`src/rtl/riscv_pkg.sv`:
```
// Shared RV32I encoding definitions: instruction classes, opcodes and
// immediate range limits used by the encoder.
package riscv_pkg;

  typedef enum logic [2:0] {
    IcLw    = 3'd0,
    IcSw    = 3'd1,
    IcRtype = 3'd2,
    IcBeq   = 3'd3,
    IcIalu  = 3'd4,
    IcJal   = 3'd5
  } iclass_t;

  localparam logic [6:0] OP_LW   = 7'b0000011;
  localparam logic [6:0] OP_SW   = 7'b0100011;
  localparam logic [6:0] OP_R    = 7'b0110011;
  localparam logic [6:0] OP_BEQ  = 7'b1100011;
  localparam logic [6:0] OP_IALU = 7'b0010011;
  localparam logic [6:0] OP_JAL  = 7'b1101111;

  localparam logic [31:0] NOP_INSTR = 32'h0000_0013;

  localparam int IMM12_MIN = -2048;
  localparam int IMM12_MAX = 2047;
  localparam int BIMM_MIN  = -4096;
  localparam int BIMM_MAX  = 4094;
  localparam int JIMM_MIN  = -(1 << 20);
  localparam int JIMM_MAX  = (1 << 20) - 2;
  localparam int SHAMT_MAX = 31;

  function automatic logic in_range(input logic [31:0] v, input int lo, input int hi);
    return ($signed(v) >= lo) && ($signed(v) <= hi);
  endfunction

endpackage

```
`src/rtl/imm_pack.sv`:
```
// Places immediate (and funct7) bits into their instruction positions for each
// class and flags immediates that cannot be represented.
module imm_pack
  import riscv_pkg::*;
(
  input  logic [2:0]  iclass,
  input  logic [2:0]  funct3,
  input  logic        funct7b5,
  input  logic [31:0] imm,
  output logic [31:0] imm_bits,
  output logic        imm_err
);

  logic is_shift;
  assign is_shift = (funct3 == 3'b001) || (funct3 == 3'b101);

  always_comb begin
    imm_bits = '0;
    imm_err  = 1'b0;
    case (iclass)
      IcLw: begin
        imm_bits[31:20] = imm[11:0];
        imm_err         = !in_range(imm, IMM12_MIN, IMM12_MAX);
      end
      IcSw: begin
        imm_bits[31:25] = imm[11:5];
        imm_bits[11:7]  = imm[4:0];
        imm_err         = !in_range(imm, IMM12_MIN, IMM12_MAX);
      end
      IcRtype: begin
        imm_bits[31:25] = {1'b0, funct7b5, 5'b0};
      end
      IcBeq: begin
        imm_bits[31]    = imm[12];
        imm_bits[30:25] = imm[10:5];
        imm_bits[11:8]  = imm[4:1];
        imm_bits[7]     = imm[11];
        imm_err         = !in_range(imm, BIMM_MIN, BIMM_MAX) || imm[0];
      end
      IcIalu: begin
        // Shifts reuse the upper immediate bits as a funct7 field.
        if (is_shift) begin
          imm_bits[31:25] = {1'b0, funct7b5, 5'b0};
          imm_bits[24:20] = imm[4:0];
          imm_err         = !in_range(imm, 0, SHAMT_MAX);
        end else begin
          imm_bits[31:20] = imm[11:0];
          imm_err         = !in_range(imm, IMM12_MIN, IMM12_MAX);
        end
      end
      IcJal: begin
        imm_bits[31]    = imm[20];
        imm_bits[30:21] = imm[10:1];
        imm_bits[20]    = imm[11];
        imm_bits[19:12] = imm[19:12];
        imm_err         = !in_range(imm, JIMM_MIN, JIMM_MAX) || imm[0];
      end
      default: imm_err = 1'b1;
    endcase
  end

endmodule

```
`src/rtl/instr_encoder.sv`:
```
// Streaming RV32I encoder: one-deep output register with valid/ready handshake,
// write-address counter and handed-off word count.
module instr_encoder
  import riscv_pkg::*;
#(
  parameter int unsigned ADDR_W = 32,
  parameter int unsigned CNT_W  = 16
) (
  input  logic              clk,
  input  logic              reset,
  input  logic              in_valid,
  output logic              in_ready,
  input  logic [2:0]        iclass,
  input  logic [2:0]        funct3,
  input  logic              funct7b5,
  input  logic [4:0]        rd,
  input  logic [4:0]        rs1,
  input  logic [4:0]        rs2,
  input  logic [31:0]       imm,
  input  logic              base_load,
  input  logic [ADDR_W-1:0] base_addr,
  output logic              out_valid,
  input  logic              out_ready,
  output logic [31:0]       out_instr,
  output logic [ADDR_W-1:0] out_addr,
  output logic              out_err,
  output logic              err_sticky,
  output logic [CNT_W-1:0]  out_count
);

  logic              accept, hs;
  logic [31:0]       imm_bits, enc;
  logic              imm_err;
  logic [ADDR_W-1:0] addr_q, addr_d;

  assign in_ready = !out_valid || out_ready;
  assign accept   = in_valid && in_ready;
  assign hs       = out_valid && out_ready;

  imm_pack u_imm_pack (
    .iclass   (iclass),
    .funct3   (funct3),
    .funct7b5 (funct7b5),
    .imm      (imm),
    .imm_bits (imm_bits),
    .imm_err  (imm_err)
  );

  always_comb begin
    enc = NOP_INSTR;
    case (iclass)
      IcLw:    enc = imm_bits | {12'b0, rs1, 3'b010, rd, OP_LW};
      IcSw:    enc = imm_bits | {7'b0, rs2, rs1, 3'b010, 5'b0, OP_SW};
      IcRtype: enc = imm_bits | {7'b0, rs2, rs1, funct3, rd, OP_R};
      IcBeq:   enc = imm_bits | {7'b0, rs2, rs1, 3'b000, 5'b0, OP_BEQ};
      IcIalu:  enc = imm_bits | {12'b0, rs1, funct3, rd, OP_IALU};
      IcJal:   enc = imm_bits | {20'b0, rd, OP_JAL};
      default: enc = NOP_INSTR;
    endcase
    if (imm_err) enc = NOP_INSTR;
  end

  // A word captured during a handshake takes the post-increment address.
  always_comb begin
    addr_d = addr_q;
    if (base_load)  addr_d = base_addr;
    else if (hs)    addr_d = addr_q + ADDR_W'(4);
  end

  always_ff @(posedge clk) begin
    if (reset) begin
      addr_q     <= '0;
      out_valid  <= 1'b0;
      out_instr  <= '0;
      out_addr   <= '0;
      out_err    <= 1'b0;
      err_sticky <= 1'b0;
      out_count  <= '0;
    end else begin
      addr_q <= addr_d;
      if (base_load)  out_count <= '0;
      else if (hs)    out_count <= out_count + CNT_W'(1);
      if (accept && imm_err) err_sticky <= 1'b1;
      else if (base_load)    err_sticky <= 1'b0;
      if (accept) begin
        out_valid <= 1'b1;
        out_instr <= enc;
        out_addr  <= addr_d;
        out_err   <= imm_err;
      end else if (hs) begin
        out_valid <= 1'b0;
      end
    end
  end

endmodule

```
`config.mk`:
```
export PLATFORM = asap7
export DESIGN_NAME = instr_encoder
export DESIGN_NICKNAME = d
export VERILOG_FILES = /design/src/rtl/riscv_pkg.sv /design/src/rtl/imm_pack.sv /design/src/rtl/instr_encoder.sv
export SDC_FILE = /design/constraint.sdc
export NUM_CORES = 1
export LEC_CHECK = 0
export ABC_CLOCK_PERIOD_IN_PS = 900
export BUFFER_PORTS_ARGS = -buffer_cell BUFx2_ASAP7_75t_R
export CAP_MARGIN = 25
export CORE_MARGIN = 1
export CORE_UTILIZATION = 40
export CORNER = TC
export DETAILED_ROUTE_END_ITERATION = 10
export SLEW_MARGIN = 20
export SYNTH_ARGS = -nofsm -noshare
export SYNTH_HDL_FRONTEND = slang
export SYNTH_SLANG_ARGS = --single-unit
```
`constraint.sdc`:
```
# times in ps, capacitances in fF
create_clock -name clk -period 900 [get_ports clk]
set_input_delay 135 -clock clk [delete_from_list [all_inputs] [get_ports clk]]
set_output_delay 135 -clock clk [all_outputs]
set_load 2 [all_outputs]
```
==> results of run 1 <==
## worst max path at each step
stage,from,to,slack (ps),cells after the start
3_3_place_gp,iclass[1],out_instr[6],421,7
6_report,iclass[1],out_instr[5],495,7
3_5_place_dp,iclass[1],out_instr[5],415,7
4_1_cts,iclass[1],out_instr[5],501,7
2_1_floorplan,out_ready,out_addr[29],527,7
5_1_grt,iclass[1],out_instr[6],489,7
## area by class of cell
class	instances	area, um^2
fill	1109	105
sequential	113	33.0
clock buffer	30	5.25
inverter	98	4.29
timing repair buffer	177	12.9
tap	106	3.09
multi-input combinational	415	43.7
clock inverter	1	0.0729
## sequential cells by signal (all words and copies together) (netlist names)
name and cells:
addr_q 32, err_sticky 1, out_addr 32, out_count 16, out_err 1, out_instr 30, out_valid 1
## through the flow
step,worst slack [ps],power [mW]
2_1_floorplan,527,0.210
3_3_place_gp,421,0.226
3_5_place_dp,415,0.227
4_1_cts,501,0.401
5_1_grt,489,0.410
6_report,495,0.399
## synth_stat cells
library cell / count / area [um^2]
NAND2x1_ASAP7_75t_R: 43 / 3.76
AO22x1_ASAP7_75t_R: 17 / 2.23
AOI21x1_ASAP7_75t_R: 23 / 2.68
AO31x2_ASAP7_75t_R: 1 / 0.233
AND3x1_ASAP7_75t_R: 34 / 2.97
OR2x2_ASAP7_75t_R: 10 / 0.875
AOI221x1_ASAP7_75t_R: 2 / 0.408
AND4x1_ASAP7_75t_R: 12 / 1.22
AO222x2_ASAP7_75t_R: 1 / 0.175
XNOR2x2_ASAP7_75t_R: 23 / 3.69
XNOR2x1_ASAP7_75t_R: 3 / 0.525
OAI22x1_ASAP7_75t_R: 1 / 0.146
AO21x1_ASAP7_75t_R: 43 / 3.76
XOR2x2_ASAP7_75t_R: 4 / 0.642
OR5x1_ASAP7_75t_R: 9 / 1.05
NOR2x1_ASAP7_75t_R: 37 / 3.24
AO32x1_ASAP7_75t_R: 26 / 3.03
BUFx2_ASAP7_75t_R: 43 / 3.13
OA211x2_ASAP7_75t_R: 3 / 0.350
AOI211x1_ASAP7_75t_R: 8 / 1.40
BUFx3_ASAP7_75t_R: 2 / 0.175
OR3x1_ASAP7_75t_R: 30 / 2.62
OAI21x1_ASAP7_75t_R: 12 / 1.40
AND2x2_ASAP7_75t_R: 21 / 1.84
AO221x1_ASAP7_75t_R: 2 / 0.292
OA22x2_ASAP7_75t_R: 1 / 0.146
INVx1_ASAP7_75t_R: 98 / 4.29
OR4x1_ASAP7_75t_R: 22 / 2.25
OA21x2_ASAP7_75t_R: 27 / 2.76
DFFHQNx1_ASAP7_75t_R: 113 / 33.0
## metal layers
metal | wire, um | vias up | GRT usage, %
M4 | 221 | 101 | 4.38
M3 | 855 | 396 | 16.0
M7 | 0 | - | 0
M2 | 736 | 3417 | 18.7
M6 | 0 | 0 | 0
M5 | 87 | 0 | 3.19
M1 | - | 2597 | -
## power by group
group / internal, mW / leakage (nW) / total (mW) / switching [mW]
clock: 0.116 / 7.63 / 0.177 / 0.0604
sequential: 0.159 / 25.3 / 0.163 / 0.00475
combinational: 0.0271 / 54.3 / 0.0589 / 0.0317
total: 0.302 / 87.2 / 0.399 / 0.0969
## kinds of logic after synthesis
| family | after synthesis | synth area share (%) |
|---|---|---|
| AOI/OAI and AO/OA | 167 | 22.6 |
| xor gates and xnor gates | 30 | 5.76 |
| buffers and inverters | 143 | 9.02 |
| DFF | 113 | 39.1 |
| and+or+nand+nor | 218 | 23.5 |
==> impl_metrics.json, run 1 <==
{
  "run_status": "completed",
  "clk_transition_reported_paths_ps": 13,
  "drive_gt1_share_pct": 35.9,
  "final_core_util_pct": 49.4,
  "synth_nets": 762,
  "cp_slowest_stage_delay_ps": 105,
  "route.final.wire_length_um": 1900,
  "drt-pass1-iter-count": 4,
  "worstSkewPairLatency_ps": 82,
  "die_area_um2": 273,
  "timing.critical_path.slowest_stage_cell": "AND3x1_ASAP7_75t_R",
  "r2r_slack_ps": 505,
  "final.setup.tns_ps": 0,
  "routed_via_density": 6.93,
  "initial_utilization_pct": 40.7,
  "cp_data_required_time_ps": 961,
  "peakVddDrop_mv": 1.04,
  "synthesis.yosys.warnings": 1,
  "worstSetupStartpointType": "input port",
  "root_buffer": "BUFx4_ASAP7_75t_R",
  "total_count_of_max_transition_violations_in_the_final_report": 0,
  "worstMarginPinSlew_ps": 215,
  "dpl-instance-area_um2": 97.0,
  "grt_max_degree": 64,
  "reg2reg_depth": 6,
  "most-common-layout-cells": "BUFx2_ASAP7_75t_R, DFFHQNx1_ASAP7_75t_R, INVx1_ASAP7_75t_R, NAND2x1_ASAP7_75t_R, AO21x1_ASAP7_75t_R",
  "cts_num_sinks": 113,
  "core.rowCount": 53,
  "unrepaired_setup_endpoints_after_global_routing": "false",
  "power_per_cell_area_mw_per_mm2": 3900,
  "wl_per_cell_um": 2.02,
  "crit-reg2reg-launch": "addr_q[7]",
  "vias": 6511,
  "fin_skew_ps": 4.49,
  "slew_headroom_pct": 32.8,
  "synthToLayoutAreaGrowth_pct": 21.4,
  "post_cts.resized_instances": 0,
  "core_area_um2": 207,
  "ioPinCount": 175,
  "drc_markers": 0,
  "grt_pass1_vias": 6324,
  "critical_path_buf_inv_count": 2,
  "critical_path_class": "input port to flop",
  "die_height_um": 16.5,
  "finish.cell_count_without_fillers": 940,
  "grt_util_all_layers_pct": 8.58,
  "fmax_ghz": 2.47,
  "highest_fanout_seen_on_the_critical_path": 31,
  "placedCellCount": 909,
  "min-delay-start": "out_instr[4]",
  "number_of_endpoints_failing_setup_at_the_final_stage": 0,
  "synth.yosys.seq_area_share_pct": 39.1,
  "final_weighted_congestion_of_routability_driven_global_placement": 0.542,
  "hold_ws_ps": 62.0,
  "hold_crit_path_type": "flop to flop",
  "num_antenna_cells": 0,
  "synth_seq_cells": 113,
  "worst_r2r_endpoint": "out_addr[31]",
  "layout.cells.most_common": "BUFx2_ASAP7_75t_R",
  "synthCells": 671,
  "hold_violations": 0,
  "drt_first_iter_violations": 174,
  "hold-path-endpoint": "out_instr[4]",
  "timing.final.crit_period_ps": 405,
  "cts_hold_repair.buffers": 0,
  "grt_overflow_total": 0,
  "worst-endpoint-arrival_ps": 466,
  "cell_chain_critical_path": "BUFx2, INVx1, AND2x2, NAND2x1, AO221x1, AND3x1, AO32x1",
  "cts-root-to-sink-buffers": 2,
  "max_cap_viol_count": 0,
  "layout_net_count": 913,
  "tritoncts_clock_tree": "done",
  "power.static_leakage_nw": 87.2,
  "mappedNetlistArea_um2": 84.2,
  "timing.final.crit_share_pct": 45.0,
  "post_synth.cell_area_avg_um2": 0.126,
  "ant_nets": 0,
  "cell_depth_of_the_worst_hold_path": 1,
  "grt_pass1_wl_um": 2980,
  "cts.htree.levels": 4,
  "post_synth_num_cell_types": 30,
  "die_width_um": 16.5,
  "post-route-cell-area_um2": 102,
  "cts_made_buffers": 17,
  "cpLargestDelayFamily": "simple AND/OR/NAND/NOR gates",
  "place.detailed.hpwl_um": 1400,
  "port_bufs": 174,
  "setup.worst_path.end_class": "flop",
  "postCtsSetupRepairBufs": 0
}
No activity file was read; power rests on OpenSTA's default activity.
==> run 2: changes to the inputs <==
- ABC_CLOCK_PERIOD_IN_PS: 900 -> 345
- PLACE_DENSITY: not set -> 0.67
- clock period: 900 -> 345 ps (I/O delays scaled with it)
==> run 2 against run 1 <==
  * Clock skew grew 1.9 ps
  * Global-route usage fell by 0.077 points
  * Clock-buffer cell count is 8 lower
  * Highest routed layer unchanged
  * Sequential power increased to 2.6 times the previous value
  * Largest power group unchanged
  * Critical endpoint is now addr_q[31]
  * Clock power increased to 2.6 times the previous value
==> impl_metrics.json, run 2 (synthesized netlist as in run 1, its figures left out) <==
{
  "run_status": "completed",
  "peakVddDrop_mv": 4.05,
  "die_width_um": 16.5,
  "ioPinCount": 175,
  "core.rowCount": 53,
  "grt_pass1_vias": 6311,
  "final_weighted_congestion_of_routability_driven_global_placement": 0.557,
  "worstSetupStartpointType": "flop",
  "crit-reg2reg-launch": "addr_q[10]",
  "largest_registers": "addr_q: 32 flops, out_addr: 32 flops, out_instr: 30 flops",
  "initial_utilization_pct": 40.7,
  "post_cts.resized_instances": 0,
  "core_area_um2": 207,
  "cts_num_sinks": 113,
  "port_bufs": 174,
  "power_per_cell_area_mw_per_mm2": 9930,
  "num_antenna_cells": 0,
  "synthToLayoutAreaGrowth_pct": 24.5,
  "cts_made_buffers": 17,
  "cts.htree.levels": 4,
  "final.setup.tns_ps": 0,
  "critPathLaunch": "addr_q[10]",
  "wl_per_cell_um": 1.94,
  "timing.final.crit_share_pct": 94.0,
  "fmax_ghz": 3.08,
  "max_cap_viol_count": 0,
  "hold_violations": 0,
  "cp_slowest_stage_delay_ps": 62,
  "timing.critical_path.slowest_stage_cell": "DFFHQNx1_ASAP7_75t_R",
  "die_area_um2": 273,
  "r2r_slack_ps": 21,
  "timing.final.crit_period_ps": 324,
  "routed_via_density": 6.71,
  "min-delay-start": "imm[7]",
  "worst-endpoint-arrival_ps": 387,
  "cts_hold_repair.buffers": 6,
  "critical_path_buf_inv_count": 0,
  "grt_util_all_layers_pct": 8.50,
  "place.detailed.hpwl_um": 1410,
  "timing.critical_path.mode_cell": "OR4x1_ASAP7_75t_R",
  "highest_fanout_seen_on_the_critical_path": 5,
  "cts-root-to-sink-buffers": 2,
  "drc_markers": 0,
  "fin_skew_ps": 6.38,
  "power.static_leakage_nw": 91.1,
  "tritoncts_clock_tree": "done",
  "grt_max_degree": 63,
  "grt_overflow_total": 0,
  "root_buffer": "BUFx4_ASAP7_75t_R",
  "postCtsSetupRepairBufs": 0,
  "cp_data_required_time_ps": 408,
  "worstMarginPinSlew_ps": 217,
  "grt_pass1_wl_um": 2960,
  "drive_gt1_share_pct": 38.2,
  "most-common-layout-cells": "BUFx2_ASAP7_75t_R, DFFHQNx1_ASAP7_75t_R, INVx1_ASAP7_75t_R, NAND2x1_ASAP7_75t_R, AO21x1_ASAP7_75t_R",
  "layout_net_count": 943,
  "cpLargestDelayFamily": "simple AND/OR/NAND/NOR gates",
  "critical_path_class": "flop to flop",
  "post-route-cell-area_um2": 105,
  "slew_headroom_pct": 32.1,
  "ant_nets": 0,
  "clk_transition_reported_paths_ps": 14,
  "route.final.wire_length_um": 1890,
  "worstSkewPairLatency_ps": 84,
  "drt_first_iter_violations": 151,
  "vias": 6520,
  "hold_crit_path_type": "input port to flop",
  "total_count_of_max_transition_violations_in_the_final_report": 0,
  "drt-pass1-iter-count": 4,
  "number_of_endpoints_failing_setup_at_the_final_stage": 0,
  "setup.worst_path.end_class": "flop",
  "die_height_um": 16.5,
  "layout.cells.most_common": "BUFx2_ASAP7_75t_R",
  "unrepaired_setup_endpoints_after_global_routing": "false",
  "dpl-instance-area_um2": 99.0,
  "cell_chain_critical_path": "OR3x1, OR4x1, OR5x1, OR4x1, OA211x2, NOR2x1"
}
[run 2: cell count changes in the layout (fill, tap and decap cells not counted), sizes merged]
| cell | before | now |
|---|---|---|
| BUF | 207 | 229 |
| INV | 99 | 108 |
[run 2: final timing paths]
kind	cells past startpoint	end
setup reg to reg	6	addr_q[31]
hold reg to reg	1	out_addr[28]
hold / removal	3	out_instr[27]
setup / recovery	6	addr_q[31]
[run 2: routing by layer]
metal	up-vias	global-route usage [%]	wire, um	part of all wire (%)
M5	0	2.36	74	3.9
M1	2658	-	-	-
M2	3383	18.6	725	38
M7	-	0	0	0
M3	386	15.7	836	44
M4	93	5.19	250	13
M6	0	0	0	0
[run 2: per-stage QoR]
step / hold slack, ps / instances / setup WS [ps] / utilization [%] / power, mW
after floorplan: 56.9 / 671 / 25.8 / - / 0.547
after global placement: 61.6 / 931 / 27.4 / 47.8 / 0.596
after detailed placement: 61.9 / 931 / 23.9 / 47.8 / 0.596
after CTS: 1.64 / 969 / 22.1 / 50.6 / 1.05
after global routing: 0.674 / 971 / 12.4 / 50.6 / 1.07
final: 4.86 / 971 / 20.8 / 50.6 / 1.04
[run 2: cell type report]
type                            count  area, um^2
Tap cell                          106        3.09
Clock inverter                     10       0.860
Sequential cell                   113        33.0
Clock buffer                       22        4.40
Multi-Input combinational cell    415        43.7
Inverter                           98        4.29
Timing Repair Buffer              207        15.6
Fill cell                        1182         102
[run 2: worst min-delay path, cell delays in order]
cell and delay, ps:
BUFx2_ASAP7_75t_R 16, AND4x1_ASAP7_75t_R 14, AO21x1_ASAP7_75t_R 18
[run 2: power by group]
part | internal (mW) | switching (mW)
registers | 0.413 | 0.0113
clock network | 0.277 | 0.178
logic | 0.0760 | 0.0851
total | 0.766 | 0.275
==> run 3: changes to the inputs <==
==> constraint.sdc (replaced) <==
# times in ps, capacitances in fF
create_clock -name clk -period 345 [get_ports clk]
set_input_delay 34.5 -clock clk [delete_from_list [all_inputs] [get_ports clk]]
set_output_delay 34.5 -clock clk [all_outputs]
set_load 2 [all_outputs]
==> run 3 against run 2 <==
  * Worst hold slack better by 0.17 ps
  * Non-clock buffer count up 51
  * Fmax fell by 0.23%
  * Clock-buffer cell count up 6
  * First-iteration DRC count up 21%
  * Combinational power rose by 6%
  * Routed wire length up 0.48%
  * Utilization increased by 2.0 points
  * Sequential cell count unchanged
  * Sequential share of layout area down 1.2 points
  * Critical path type unchanged
==> impl_metrics.json, run 3 (synthesized netlist as in run 1, its figures left out) <==
{
  "clk_transition_reported_paths_ps": 14,
  "critical_path_buf_inv_count": 0,
  "cp_data_required_time_ps": 419,
  "timing.final.crit_period_ps": 325,
  "hold_violations": 0,
  "cts_hold_repair.buffers": 58,
  "gr-max-usage-layer": "M2",
  "core_area_um2": 207,
  "final_core_util_pct": 52.7,
  "unrepaired_setup_endpoints_after_global_routing": "false",
  "port_bufs": 174,
  "peakVddDrop_mv": 3.49,
  "cts_made_buffers": 17,
  "m4_length_um": 236,
  "grt_pass1_vias": 6374,
  "tritoncts_clock_tree": "done",
  "slew_headroom_pct": 56.6,
  "worstSetupStartpointType": "flop",
  "dpl-instance-area_um2": 98.9,
  "drt_first_iter_violations": 183,
  "placedCellCount": 928,
  "worst-endpoint-arrival_ps": 399,
  "place.detailed.hpwl_um": 1380,
  "critical_path_class": "flop to flop",
  "grt_overflow_total": 0,
  "drive_gt1_share_pct": 41.6,
  "power.static_leakage_nw": 95.4,
  "critPathLaunch": "out_count[0]",
  "wl_per_cell_um": 1.86,
  "global_route.usage.m4_pct": 4.65,
  "power.switching_fraction_pct": 24.6,
  "worst_r2r_endpoint": "out_count[15]",
  "grt_util_all_layers_pct": 8.48,
  "cts-root-to-sink-buffers": 2,
  "grt_pass1_wl_um": 2990,
  "final_weighted_congestion_of_routability_driven_global_placement": 0.558,
  "r2r_slack_ps": 20,
  "initial_utilization_pct": 40.7,
  "final.setup.tns_ps": 0,
  "p_seq_share_pct": 39.5,
  "postCtsSetupRepairBufs": 0,
  "grt_util_m2_pct": 18.6,
  "comb_power_share_pct": 15.9,
  "total_count_of_max_transition_violations_in_the_final_report": 0,
  "m3_usage_pct": 16.1,
  "drt-pass1-iter-count": 4,
  "ioPinCount": 175,
  "portion_of_total_power_attributed_to_the_clock_network_pct": 44.6,
  "p_total_mw": 1.07,
  "post_cts.resized_instances": 0,
  "routed_via_density": 6.57,
  "min-delay-start": "imm[4]",
  "drt-m2-wl_um": 722,
  "post-route-cell-area_um2": 109,
  "cts.htree.levels": 4,
  "layout.cells.most_common": "BUFx2_ASAP7_75t_R",
  "vias": 6718,
  "cp_slowest_stage_delay_ps": 65,
  "run_status": "completed",
  "finish.cell_count_without_fillers": 1022,
  "power_per_cell_area_mw_per_mm2": 9850,
  "hold-path-endpoint": "out_instr[24]",
  "grt_max_degree": 65,
  "worstSkewPairLatency_ps": 81,
  "cpLargestDelayFamily": "simple AND/OR/NAND/NOR gates",
  "setup.worst_path.end_class": "flop",
  "root_buffer": "BUFx4_ASAP7_75t_R",
  "number_of_endpoints_failing_setup_at_the_final_stage": 0,
  "cell_chain_critical_path": "OR4x1, OR5x1, OR4x1, OR4x1, XNOR2x1, AND2x2",
  "die_height_um": 16.5,
  "fmax_ghz": 3.08,
  "wl_m3_um": 860,
  "highest_fanout_seen_on_the_critical_path": 6,
  "most-common-layout-cells": "BUFx2_ASAP7_75t_R, DFFHQNx1_ASAP7_75t_R, INVx1_ASAP7_75t_R, NAND2x1_ASAP7_75t_R, AO21x1_ASAP7_75t_R",
  "num_antenna_cells": 0,
  "internal_power_uw": 810,
  "crit-reg2reg-launch": "out_count[0]",
  "worstMarginPinSlew_ps": 139,
  "power_switching_uw": 264,
  "ant_nets": 0,
  "timing.critical_path.slowest_stage_cell": "OR5x1_ASAP7_75t_R",
  "die_area_um2": 273,
  "fin_skew_ps": 4.96,
  "timing.critical_path.mode_cell": "OR4x1_ASAP7_75t_R",
  "cts_num_sinks": 113,
  "largest_registers": "addr_q: 32 flops, out_addr: 32 flops, out_instr: 30 flops",
  "hold_crit_path_type": "input port to flop",
  "max_cap_viol_count": 0,
  "die_width_um": 16.5,
  "core.rowCount": 53,
  "reg2reg_depth": 6,
  "cell_depth_of_the_worst_hold_path": 3,
  "timing.final.crit_share_pct": 94.2,
  "drc_markers": 0,
  "layout_net_count": 994,
  "route.final.wire_length_um": 1900,
  "synthToLayoutAreaGrowth_pct": 29.5
}
[run 3: changes by cell type in the layout (fill, tap and decap cells not counted), sizes merged]
cell / delta
INV: -6
BUF: +57
[run 3: how the worst max path moves through the flow]
stage | depth (start not counted) | end | slack, ps
global route | 6 | out_count[15] | 12
detailed placement | 6 | out_count[15] | 20
floorplan | 7 | out_addr[31] | 26
finish | 6 | out_count[15] | 20
global placement | 6 | out_count[15] | 21
CTS | 6 | out_count[15] | 20
[run 3: per-stage QoR]
step	hold slack (ps)	setup WS [ps]
finish	5.03	20.0
global route	0.00914	12.0
CTS	0.516	20.1
detailed placement	61.0	19.6
global placement	61.6	20.9
floorplan	39.6	25.8
[run 3: layer usage]
metal,vias up,part of all wire (%)
M7,-,0
M1,2760,-
M2,3503,38
M6,0,0
M5,0,4.0
M4,85,12
M3,370,45
[run 3: tightest hold or removal path: cells and delay by family]
| family | cells | cell delay, ps |
|---|---|---|
| AOI/OAI and AO/OA | 2 | 49 |
| buffers and inverters | 1 | 16 |
[run 3: layout make-up]
class	count	area (um^2)
Clock buffer	28	5.28
Fill cell	1115	98.0
Multi-Input combinational cell	415	43.7
Tap cell	106	3.09
Clock inverter	4	0.335
Timing Repair Buffer	258	19.4
Sequential cell	113	33.0
Inverter	98	4.29
[run 3: power by group through the flow]
stage               clock (mW)  sequential [mW]  combinational [mW]
floorplan                    0            0.435               0.112
global placement             0            0.436               0.159
detailed placement           0            0.436               0.159
CTS                      0.485            0.425               0.171
global route             0.499            0.426               0.179
finish                   0.479            0.425               0.171
